### config.mk
export PLATFORM = ihp-sg13g2
export DESIGN_NAME = leaf_gpu_ingress_queue
export DESIGN_NICKNAME = d
export VERILOG_FILES = /design/src/rtl/leaf_gpu_ingress_queue_pkg.sv /design/src/rtl/leaf_gpu_ingress_queue_sync_fifo.sv /design/src/rtl/leaf_gpu_ingress_queue.sv
export SDC_FILE = /design/constraint.sdc
export NUM_CORES = 1
export LEC_CHECK = 0
export BUFFER_PORTS_ARGS = -buffer_cell sg13g2_buf_2
export CAP_MARGIN = 30
export CORE_MARGIN = 35
export CORE_UTILIZATION = 45
export DETAILED_ROUTE_END_ITERATION = 10
export SYNTH_ARGS = -nofsm -noshare
export SYNTH_HDL_FRONTEND = slang
export SYNTH_SLANG_ARGS = --single-unit
### constraint.sdc
create_clock -name clk -period 1.6 [get_ports clk]
set_clock_uncertainty 0.05 [all_clocks]
set_input_delay 0.24 -clock clk [delete_from_list [all_inputs] [get_ports clk]]
set_output_delay 0.24 -clock clk [all_outputs]
set_load 0.005 [all_outputs]
### src/rtl/leaf_gpu_ingress_queue_pkg.sv
// Shared definitions for the leaf GPU ingress queue: address field widths,
// output FSM state encoding and the local-address compare.
package leaf_gpu_ingress_queue_pkg;

  localparam int ADDR_W   = 6;
  localparam int GROUP_W  = 4;
  localparam int ROUTER_W = ADDR_W - GROUP_W;

  typedef enum logic {
    S_IDLE  = 1'b0,
    S_VALID = 1'b1
  } state_t;

  // True when a destination address names this leaf itself.
  function automatic logic is_local_addr(
    input logic [ADDR_W-1:0]   addr,
    input logic [GROUP_W-1:0]  group_id,
    input logic [ROUTER_W-1:0] router_id
  );
    return addr == {group_id, router_id};
  endfunction

endpackage

### src/rtl/leaf_gpu_ingress_queue_sync_fifo.sv
// Single-clock FIFO with occupancy count; head entry is visible combinationally
// on rd_data whenever the FIFO is not empty.
module leaf_sync_fifo #(
  parameter int WIDTH = 22,
  parameter int DEPTH = 8
) (
  input  logic                     clk,
  input  logic                     reset,
  input  logic                     wr_en,
  input  logic [WIDTH-1:0]         wr_data,
  input  logic                     rd_en,
  output logic [WIDTH-1:0]         rd_data,
  output logic                     full,
  output logic                     empty,
  output logic [$clog2(DEPTH):0]   count
);

  localparam int PTR_W = $clog2(DEPTH);
  localparam int CNT_W = PTR_W + 1;

  logic [WIDTH-1:0] mem [DEPTH];
  logic [PTR_W-1:0] wr_ptr;
  logic [PTR_W-1:0] rd_ptr;
  logic             do_wr;
  logic             do_rd;

  // Full blocks writes even when a read frees a slot in the same cycle.
  assign full    = (count == CNT_W'(DEPTH));
  assign empty   = (count == '0);
  assign do_wr   = wr_en && !full;
  assign do_rd   = rd_en && !empty;
  assign rd_data = mem[rd_ptr];

  always_ff @(posedge clk) begin
    if (do_wr) begin
      mem[wr_ptr] <= wr_data;
    end
  end

  always_ff @(posedge clk or posedge reset) begin
    if (reset) begin
      wr_ptr <= '0;
      rd_ptr <= '0;
      count  <= '0;
    end else begin
      if (do_wr) begin
        wr_ptr <= wr_ptr + PTR_W'(1);
      end
      if (do_rd) begin
        rd_ptr <= rd_ptr + PTR_W'(1);
      end
      case ({do_wr, do_rd})
        2'b10:   count <= count + CNT_W'(1);
        2'b01:   count <= count - CNT_W'(1);
        default: count <= count;
      endcase
    end
  end

endmodule

### src/rtl/leaf_gpu_ingress_queue.sv
// GPU injection stage ahead of the leaf router: queues flits, drops
// self-addressed ones and presents one flit at a time on a registered output.
module leaf_gpu_ingress_queue
  import leaf_gpu_ingress_queue_pkg::*;
#(
  parameter int                 DWIDTH     = 16,
  parameter int                 FIFO_DEPTH = 8,
  parameter logic [GROUP_W-1:0] GROUP_ID   = 4'b0111,
  parameter int                 ROUTER_ID  = 2
) (
  input  logic                        clk,
  input  logic                        reset,
  input  logic                        arb_enable,
  input  logic [DWIDTH-1:0]           gpu_in_data,
  input  logic                        gpu_in_valid,
  input  logic [ADDR_W-1:0]           gpu_dest_addr,
  output logic                        gpu_in_ready,
  output logic [DWIDTH-1:0]           rtr_out_data,
  output logic                        rtr_out_valid,
  output logic [ADDR_W-1:0]           rtr_dest_addr,
  input  logic                        rtr_ready,
  output logic                        fifo_full,
  output logic                        fifo_empty,
  output logic [$clog2(FIFO_DEPTH):0] fifo_count,
  output logic [7:0]                  drop_count,
  output logic [15:0]                 flit_count
);

  localparam int                  ENTRY_W     = DWIDTH + ADDR_W;
  localparam logic [ROUTER_W-1:0] ROUTER_BITS = ROUTER_W'(ROUTER_ID);

  function automatic logic [7:0] sat_inc8(input logic [7:0] v);
    return (v == 8'hFF) ? v : v + 8'd1;
  endfunction

  logic               accept_p0;
  logic               local_p0;
  logic               wr_en_p0;
  logic               drop_p0;
  logic [ENTRY_W-1:0] head_p0;
  logic               load_p0;
  state_t             state;
  state_t             state_nxt;
  logic               vld_p1;
  logic [DWIDTH-1:0]  out_data_p1;
  logic [ADDR_W-1:0]  out_dest_p1;

  // Stage p0: ingress accept, self-address filter, FIFO
  assign gpu_in_ready = !fifo_full;
  assign accept_p0    = gpu_in_valid && gpu_in_ready;
  assign local_p0     = is_local_addr(gpu_dest_addr, GROUP_ID, ROUTER_BITS);
  assign wr_en_p0     = accept_p0 && !local_p0;
  assign drop_p0      = accept_p0 && local_p0;

  leaf_sync_fifo #(
    .WIDTH (ENTRY_W),
    .DEPTH (FIFO_DEPTH)
  ) u_fifo (
    .clk     (clk),
    .reset   (reset),
    .wr_en   (wr_en_p0),
    .wr_data ({gpu_dest_addr, gpu_in_data}),
    .rd_en   (load_p0),
    .rd_data (head_p0),
    .full    (fifo_full),
    .empty   (fifo_empty),
    .count   (fifo_count)
  );

  // A presented flit is never withdrawn; arb_enable only gates the next load.
  always_comb begin
    state_nxt = state;
    load_p0   = 1'b0;
    case (state)
      S_IDLE: begin
        if (arb_enable && !fifo_empty) begin
          load_p0   = 1'b1;
          state_nxt = S_VALID;
        end
      end
      S_VALID: begin
        if (rtr_ready) begin
          if (arb_enable && !fifo_empty) begin
            load_p0 = 1'b1;
          end else begin
            state_nxt = S_IDLE;
          end
        end
      end
      default: state_nxt = S_IDLE;
    endcase
  end

  // Stage p1: output register toward the router
  always_ff @(posedge clk or posedge reset) begin
    if (reset) begin
      state       <= S_IDLE;
      out_data_p1 <= '0;
      out_dest_p1 <= '0;
      drop_count  <= '0;
      flit_count  <= '0;
    end else begin
      state <= state_nxt;
      if (load_p0) begin
        out_data_p1 <= head_p0[DWIDTH-1:0];
        out_dest_p1 <= head_p0[ENTRY_W-1:DWIDTH];
      end
      if (vld_p1 && rtr_ready) begin
        flit_count <= flit_count + 16'd1;
      end
      if (drop_p0) begin
        drop_count <= sat_inc8(drop_count);
      end
    end
  end

  assign vld_p1        = (state == S_VALID);
  assign rtr_out_valid = vld_p1;
  assign rtr_out_data  = out_data_p1;
  assign rtr_dest_addr = out_dest_p1;

endmodule
==> impl_results.md, run 1 <==
* Outcome: completed
* Buffers added on ports at 80
* Worst Path Arrival at 1590 ps
* Wire length per cell at between 30 and 40 um
* Placed cell area at 21100 um^2
* Crit path launch type: register
* Final worst slack at about 130 ps
* FF-to-FF setup slack at about 130 ps
* DRT antenna net count at 0
* Crit-path max FO at 8
* Reg2Reg Depth at 7
* DRT iter0 DRCs at roughly 180
* Clock Pin Slew Worst Setup and Hold Paths at roughly 20 ps
* Synthesized cell area at between 15000 and 20000 um^2
* Crit-path max cell delay at between 200 and 300 ps
* WL Metal2 at 16.3 mm
* Final worst-path cycle share at 92.2%
* CTS H-tree lvls at 3
* Yosys reg bits at 233
* Peak VDD IR at between 10000 and 15000 uV
* First-pass GRT wire length at between 40 and 50 mm
* Pwr Density at ~1000 nW/um^2
* Largest area contributor in the netlist: dfrbpq_1
* Grt total ovfl at 0
* CP Cell Sequence: nor3_2, a221oi_1, buf_2, nand4_1, buf_4, buf_8, mux2_1
* CORE AREA at between 40000 and 50000 um^2
* Count leader, synth: dfrbpq_1
* Mean Syn Cell Area at between 20 and 30 um^2
* Top FF cell, synth: dfrbpq_1
* Final hold vios at 0
* Leakage at between 1000 and 1500 nW
* Share of layout cells above drive strength 1 at about 17%
* Final RePlAce weighted congestion at a little over 0.5
* WL Metal3 at 15.6 mm
* Routed via count at about 6000
* Max-fanout violation count at 0
* Maximum Capacitance Violations at 0
* Worst slew margin at just under 90%
* Crit path capture type: register
* CP Data Required Time at 1720 ps
* Worst R2R Start: u_fifo.count[2]$_DFFE_PP0P_
* Initial antenna violation count at 0
* Tightest Pin Transition at between 300 and 400 ps
* GR Util All Layers at under 10%
* CP delay by family, top: buffers and inverters
* Largest cells by area after synthesis: dfrbpq_1, mux2_1, mux4_1
* I/O Pins at a little over 80
* Synth cell types at 33
* Final Slew Violations at 0
* Detail Route Metal4 WL at ~34 um
* CTS Hold Bufs at 0
* Post-Synthesis Cells at a little over 700
* CTS Buf Count at 39
* Fmax at just under 700 MHz
* Detailed placer's ending HPWL at 24.2 mm
* Skew-Pair Late Insertion Delay at between 200 and 300 ps
* Register area share after synthesis at between 50% and 60%
* Y dimension of the die at 276 um
* Drt pass-1 iters at 4
* Clk buf depth at 3
* DRC Markers at 0
* Die ar. at approximately 76000 um^2
* Pre-CTS setup slack at -2.87 ps
* Number of global-route vias before repair at between 6000 and 7000
* CTS Sinks at ~230
* Most frequent cells after synthesis: dfrbpq_1, mux2_1, mux4_1, nand2_1, buf_1
* Largest net degree at the start of global routing at 9
* Unrepaired setup endpoints after global routing: no
* # Taps at 0
* Net count, final at about 1100
* Drt total wl at about 32 mm
* FP Rows at 53
* Yosys top cell area share at 59.9%
* Fin area at 22900 um^2
* Area Overhead vs Synth at 20.3%
* Fin crit period at approximately 1500 ps
* Slowest cell on crit path: dfrbpq_1
* Diodes inserted at 0
* Vias/cell at about 5.7
* Clock Root Buffer: buf_8
* Setup TNS at 0 ps
* Final setup violation count at 0
* Critical R2R Capture: u_fifo.mem[7][2]$_DFFE_PP_
* # fillers at about 2100
* Die Wd at around 280 um
* Worst hold path cell count at 3
* Initial cell density of the core at between 40% and 50%
* CTS tree: built
* Synth warn at 1
* CP Buf/Inv Count at 3
* HP Start: rtr_ready
* Critical setup path kind: register to register
* Hold Crit Endpoint: flit_count[0]$_DFFE_PP0P_
* Worst Hold Class: primary input to register
==> through the flow <==
step	hold slack [ps]	utilization [%]	power, mW	std cells
6_report	113	55.7	23.3	1055
3_3_place_gp	221	51.4	18.2	1008
5_1_grt	88.2	55.7	24.3	1055
4_1_cts	87.9	55.5	23.4	1051
2_1_floorplan	218	-	16.7	901
3_5_place_dp	222	51.4	18.3	1008
==> metal layers <==
layer   global-route usage (%)  share of wire (%)  vias up
Metal4                       0               0.11        0
Metal5                       0                  0        -
Metal2                    12.1                 51     2718
Metal3                    9.96                 49       10
Metal1                       -                  -     3300
==> power by group <==
part           internal (mW)  switching, mW
clock network           3.40           1.69
logic                   3.57           2.07
registers               11.5          0.982
total                   18.5           4.74
==> timing repair <==
| action | CTS | global route |
|---|---|---|
| hold endpoints to repair | 0 | 0 |
| setup endpoints to repair | 0 | 82 |
| setup buffers | 0 | 4 |
| resized for setup | 0 | 11 |
==> cells in the final DEF, fill, tap and decap left out, types with 2 or more instances in the layout <==
cell      count
dfrbpq_1    233
and2_1       10
buf_8        13
a22oi_1       2
xnor2_1      22
xor2_1        9
o21ai_1      24
buf_1        54
nor2_1       10
nor3_1        2
and3_1        4
nor2b_1      17
tiehi       176
buf_16       33
nand4_1       8
mux2_1      176
a21oi_1      27
and4_1        3
nand2_2       3
buf_4        12
buf_2       111
nand2_1      31
mux4_1       44
inv_1        10
nand3_1      12
==> tightest hold or removal path: cells and delay by family <==
family	cells	cell delay, ps
XOR/XNOR	1	60
buffers and inverters	1	70
AND/OR/NAND/NOR	1	40
==> sequential cells by signal, indices dropped and copies added, names as in the netlist <==
name	cells
drop_count	8
flit_count	16
rtr_dest_addr	6
rtr_out_data	16
rtr_out_valid	1
u_fifo.count	4
u_fifo.mem	176
u_fifo.rd_ptr	3
u_fifo.wr_ptr	3
==> worst max path at each step <==
stage / cells past startpoint / from / to / slack (ps)
2_1_floorplan: 1 / reset / drop_count[0]$_DFFE_PP0P_ / 100
3_3_place_gp: 7 / gpu_dest_addr[3] / u_fifo.mem[6][2]$_DFFE_PP_ / 40
3_5_place_dp: 7 / gpu_dest_addr[3] / u_fifo.mem[6][4]$_DFFE_PP_ / -3
4_1_cts: 6 / u_fifo.count[2]$_DFFE_PP0P_ / u_fifo.mem[6][2]$_DFFE_PP_ / 30
5_1_grt: 7 / u_fifo.count[2]$_DFFE_PP0P_ / u_fifo.mem[4][18]$_DFFE_PP_ / 7
6_report: 7 / u_fifo.count[2]$_DFFE_PP0P_ / u_fifo.mem[7][2]$_DFFE_PP_ / 130
==> logic make-up (layout without fill, tap and decap cells) <==
group                  after synthesis  count (layout)  share of synthesized area (%)
AO/OA/AOI/OAI                       55              55                           2.68
XOR/XNOR                            31              31                           2.36
multiplexers                       220             220                           25.5
AND/OR/NAND/NOR                    107             107                           5.14
flip-flops                         233             233                           59.9
other                                1             176                         0.0381
buffers and inverters               79             233                           4.38
==> final cells by class <==
type                       count  area, um^2  area share, %
clock inverter                 1        5.44         0.0237
timing repair buffer         181        1670           7.27
multi-input combinational    413        6810           29.7
sequential                   233       11400           49.8
clock buffer                  42        1710           7.45
tie                          176        1280           5.57
inverter                       9        49.0          0.214
(Power assumes the default switching activity.)
==> run 2: changes to the inputs <==
--- a/config.mk
+++ b/config.mk
@@ -5,11 +5,15 @@
 export SDC_FILE = /design/constraint.sdc
 export NUM_CORES = 1
 export LEC_CHECK = 0
+export ABC_CLOCK_PERIOD_IN_PS = 1600
 export BUFFER_PORTS_ARGS = -buffer_cell sg13g2_buf_2
 export CAP_MARGIN = 30
+export CELL_PAD_IN_SITES_DETAIL_PLACEMENT = 0
+export CELL_PAD_IN_SITES_GLOBAL_PLACEMENT = 1
 export CORE_MARGIN = 35
 export CORE_UTILIZATION = 45
 export DETAILED_ROUTE_END_ITERATION = 10
+export PLACE_DENSITY_LB_ADDON = 0.1
 export SYNTH_ARGS = -nofsm -noshare
 export SYNTH_HDL_FRONTEND = slang
 export SYNTH_SLANG_ARGS = --single-unit
==> run 2 against run 1 <==
Compared with the run above:
- cell count down 1.3%
- clock power is essentially flat
- routed wire length increased by 6.6%
- sequential power hardly changed
- global-route usage increased by 0.33 points
- first-iteration DRC count grew 18%
- setup slack worse by 17 ps
- largest cell class unchanged
==> impl_results.md, run 2 (synthesis results as in run 1) <==
* Outcome: completed
* Worst Path Arrival at 1610 ps
* Vias/cell at ~6
* Peak VDD IR at roughly 16000 uV
* Detail Route Metal4 WL at between 150 and 200 um
* DRT antenna net count at 0
* Number of global-route vias before repair at approximately 6900
* Wire length per cell at between 30 and 40 um
* CTS Buf Count at 39
* Crit-path max cell delay at 250 ps
* Total power at ~23 mW
* FP Rows at 53
* Pwr Density at slightly above 1000 nW/um^2
* Top reg by flops: u_fifo.mem
* Die Wd at approximately 280 um
* # Taps at 0
* Leakage at ~1300 nW
* Drt total wl at roughly 34 mm
* Skew-Pair Late Insertion Delay at slightly below 300 ps
* CORE AREA at just over 40000 um^2
* Placed cell area at around 21000 um^2
* Drt pass-1 iters at 4
* Final Slew Violations at 0
* Detailed placer's ending HPWL at between 20 and 30 mm
* Fin area at roughly 23000 um^2
* First-pass GRT wire length at slightly above 50 mm
* Final setup violation count at 0
* Area Overhead vs Synth at 19.9%
* Critical setup path kind: register to register
* Final worst-path cycle share at about 93%
* Worst Hold Class: primary input to register
* CP Data Required Time at around 1700 ps
* Maximum Capacitance Violations at 0
* Share of layout cells above drive strength 1 at around 17%
* Crit path capture type: register
* Max-fanout violation count at 0
* Routed via count at 6154
* Die ar. at between 70000 and 80000 um^2
* Grt total ovfl at 0
* Slowest cell on crit path: dfrbpq_1
* Largest net degree at the start of global routing at 9
* Initial cell density of the core at a little under half
* Clk buf depth at 3
* Crit path launch type: register
* Max FFs per register at around 180
* Commonest cells after routing, fill and taps aside: dfrbpq_1, mux2_1, tiehi, buf_2, mux4_1
* Fin crit period at ~1500 ps
* Buffers added on ports at 80
* Unrepaired setup endpoints after global routing: yes
* Commonest non-fill, non-tap cell in the layout: dfrbpq_1
* Final RePlAce weighted congestion at 0.528
* WL Metal2 at ~18 mm
* Initial antenna violation count at 0
* Clock Root Buffer: buf_8
* I/O Pins at 81
* Fmax at 670 MHz
* Diodes inserted at 0
* WL Metal3 at 16.1 mm
* CTS Sinks at between 200 and 250
* Clock Pin Slew Worst Setup and Hold Paths at around 20 ps
* DRC Markers at 0
* Fin util at 55.6%
* CP Cell Sequence: nor3_2, a221oi_1, nor2b_2, nand3_1, buf_2, mux2_1
* Tightest Pin Transition at between 200 and 300 ps
* GR Util All Layers at under 10%
* Y dimension of the die at between 200 and 300 um
* CTS tree: built
* Net count, final at 1066
* DRT iter0 DRCs at ~220
* Final hold vios at 0
* Worst slew margin at 88.8%
* CTS H-tree lvls at 3
* CTS Hold Bufs at 0
* Crit-path max FO at 8
## run 2: changes by cell type in the layout (fill, tap and decap cells not counted)
cell,previous run,this run
buf_1,54,41
buf_2,111,106
buf_4,12,14
buf_8,13,15
## run 2: area by class of cell
cell class,instances,area [um^2]
multi-input combinational,413,6810
tie,176,1280
clock buffer,42,1710
inverter,9,49.0
timing repair buffer,167,1600
clock inverter,1,5.44
sequential,233,11400
fill,2092,18300
## run 2: metrics by stage
stage / setup slack [ps] / TNS (ps) / hold WS (ps) / instances
final: 108 / 0 / 109 / 1041
after floorplan: 103 / 0 / 218 / 901
after CTS: 76.7 / 0 / 83.2 / 1040
after detailed placement: -1.71 / -1.71 / 226 / 997
after global routing: -19.2 / -145 / 74.7 / 1041
after global placement: 27.9 / 0 / 222 / 997
## run 2: critical path, delay by kind of cell (launching register included)
family | cells | cell delay [ps]
AOI/OAI and AO/OA | 1 | 210
buffers and inverters | 1 | 200
DFF | 1 | 250
muxes | 1 | 160
and+or+nand+nor | 3 | 500
## run 2: timing repair
| action | CTS | global route |
|---|---|---|
| resized for setup | 0 | 2 |
| endpoints found under the setup margin | 0 | 39 |
| endpoints found under the hold margin | 0 | 0 |
| setup buffers | 0 | 1 |
## run 2: path summary, 6_finish.rpt
check | from | end | slack, ps | cells past startpoint
min | rtr_ready | flit_count[0]$_DFFE_PP0P_ | 110 | 3
max reg2reg | u_fifo.count[1]$_DFFE_PP0P_ | u_fifo.mem[6][10]$_DFFE_PP_ | 110 | 6
min in group asynchronous | reset | flit_count[13]$_DFFE_PP0P_ | 290 | 2
max in group asynchronous | reset | drop_count[4]$_DFFE_PP0P_ | 780 | 4
max | u_fifo.count[1]$_DFFE_PP0P_ | u_fifo.mem[6][10]$_DFFE_PP_ | 110 | 6
min reg2reg | rtr_out_data[4]$_DFFE_PP0P_ | rtr_out_data[4]$_DFFE_PP0P_ | 230 | 2
## run 2: power by group
part           internal, mW  switching (mW)  total (mW)
clock network          3.40            1.71        5.11
registers              11.5            1.02        12.6
logic                  3.57            2.14        5.72
## run 2: routing by layer
layer   track usage (%)  up-vias  part of all wire, %
Metal1                -     3276                    -
Metal4                0        0                 0.48
Metal5                0        -                    0
Metal3             10.0       29                   47
Metal2             13.5     2849                   52
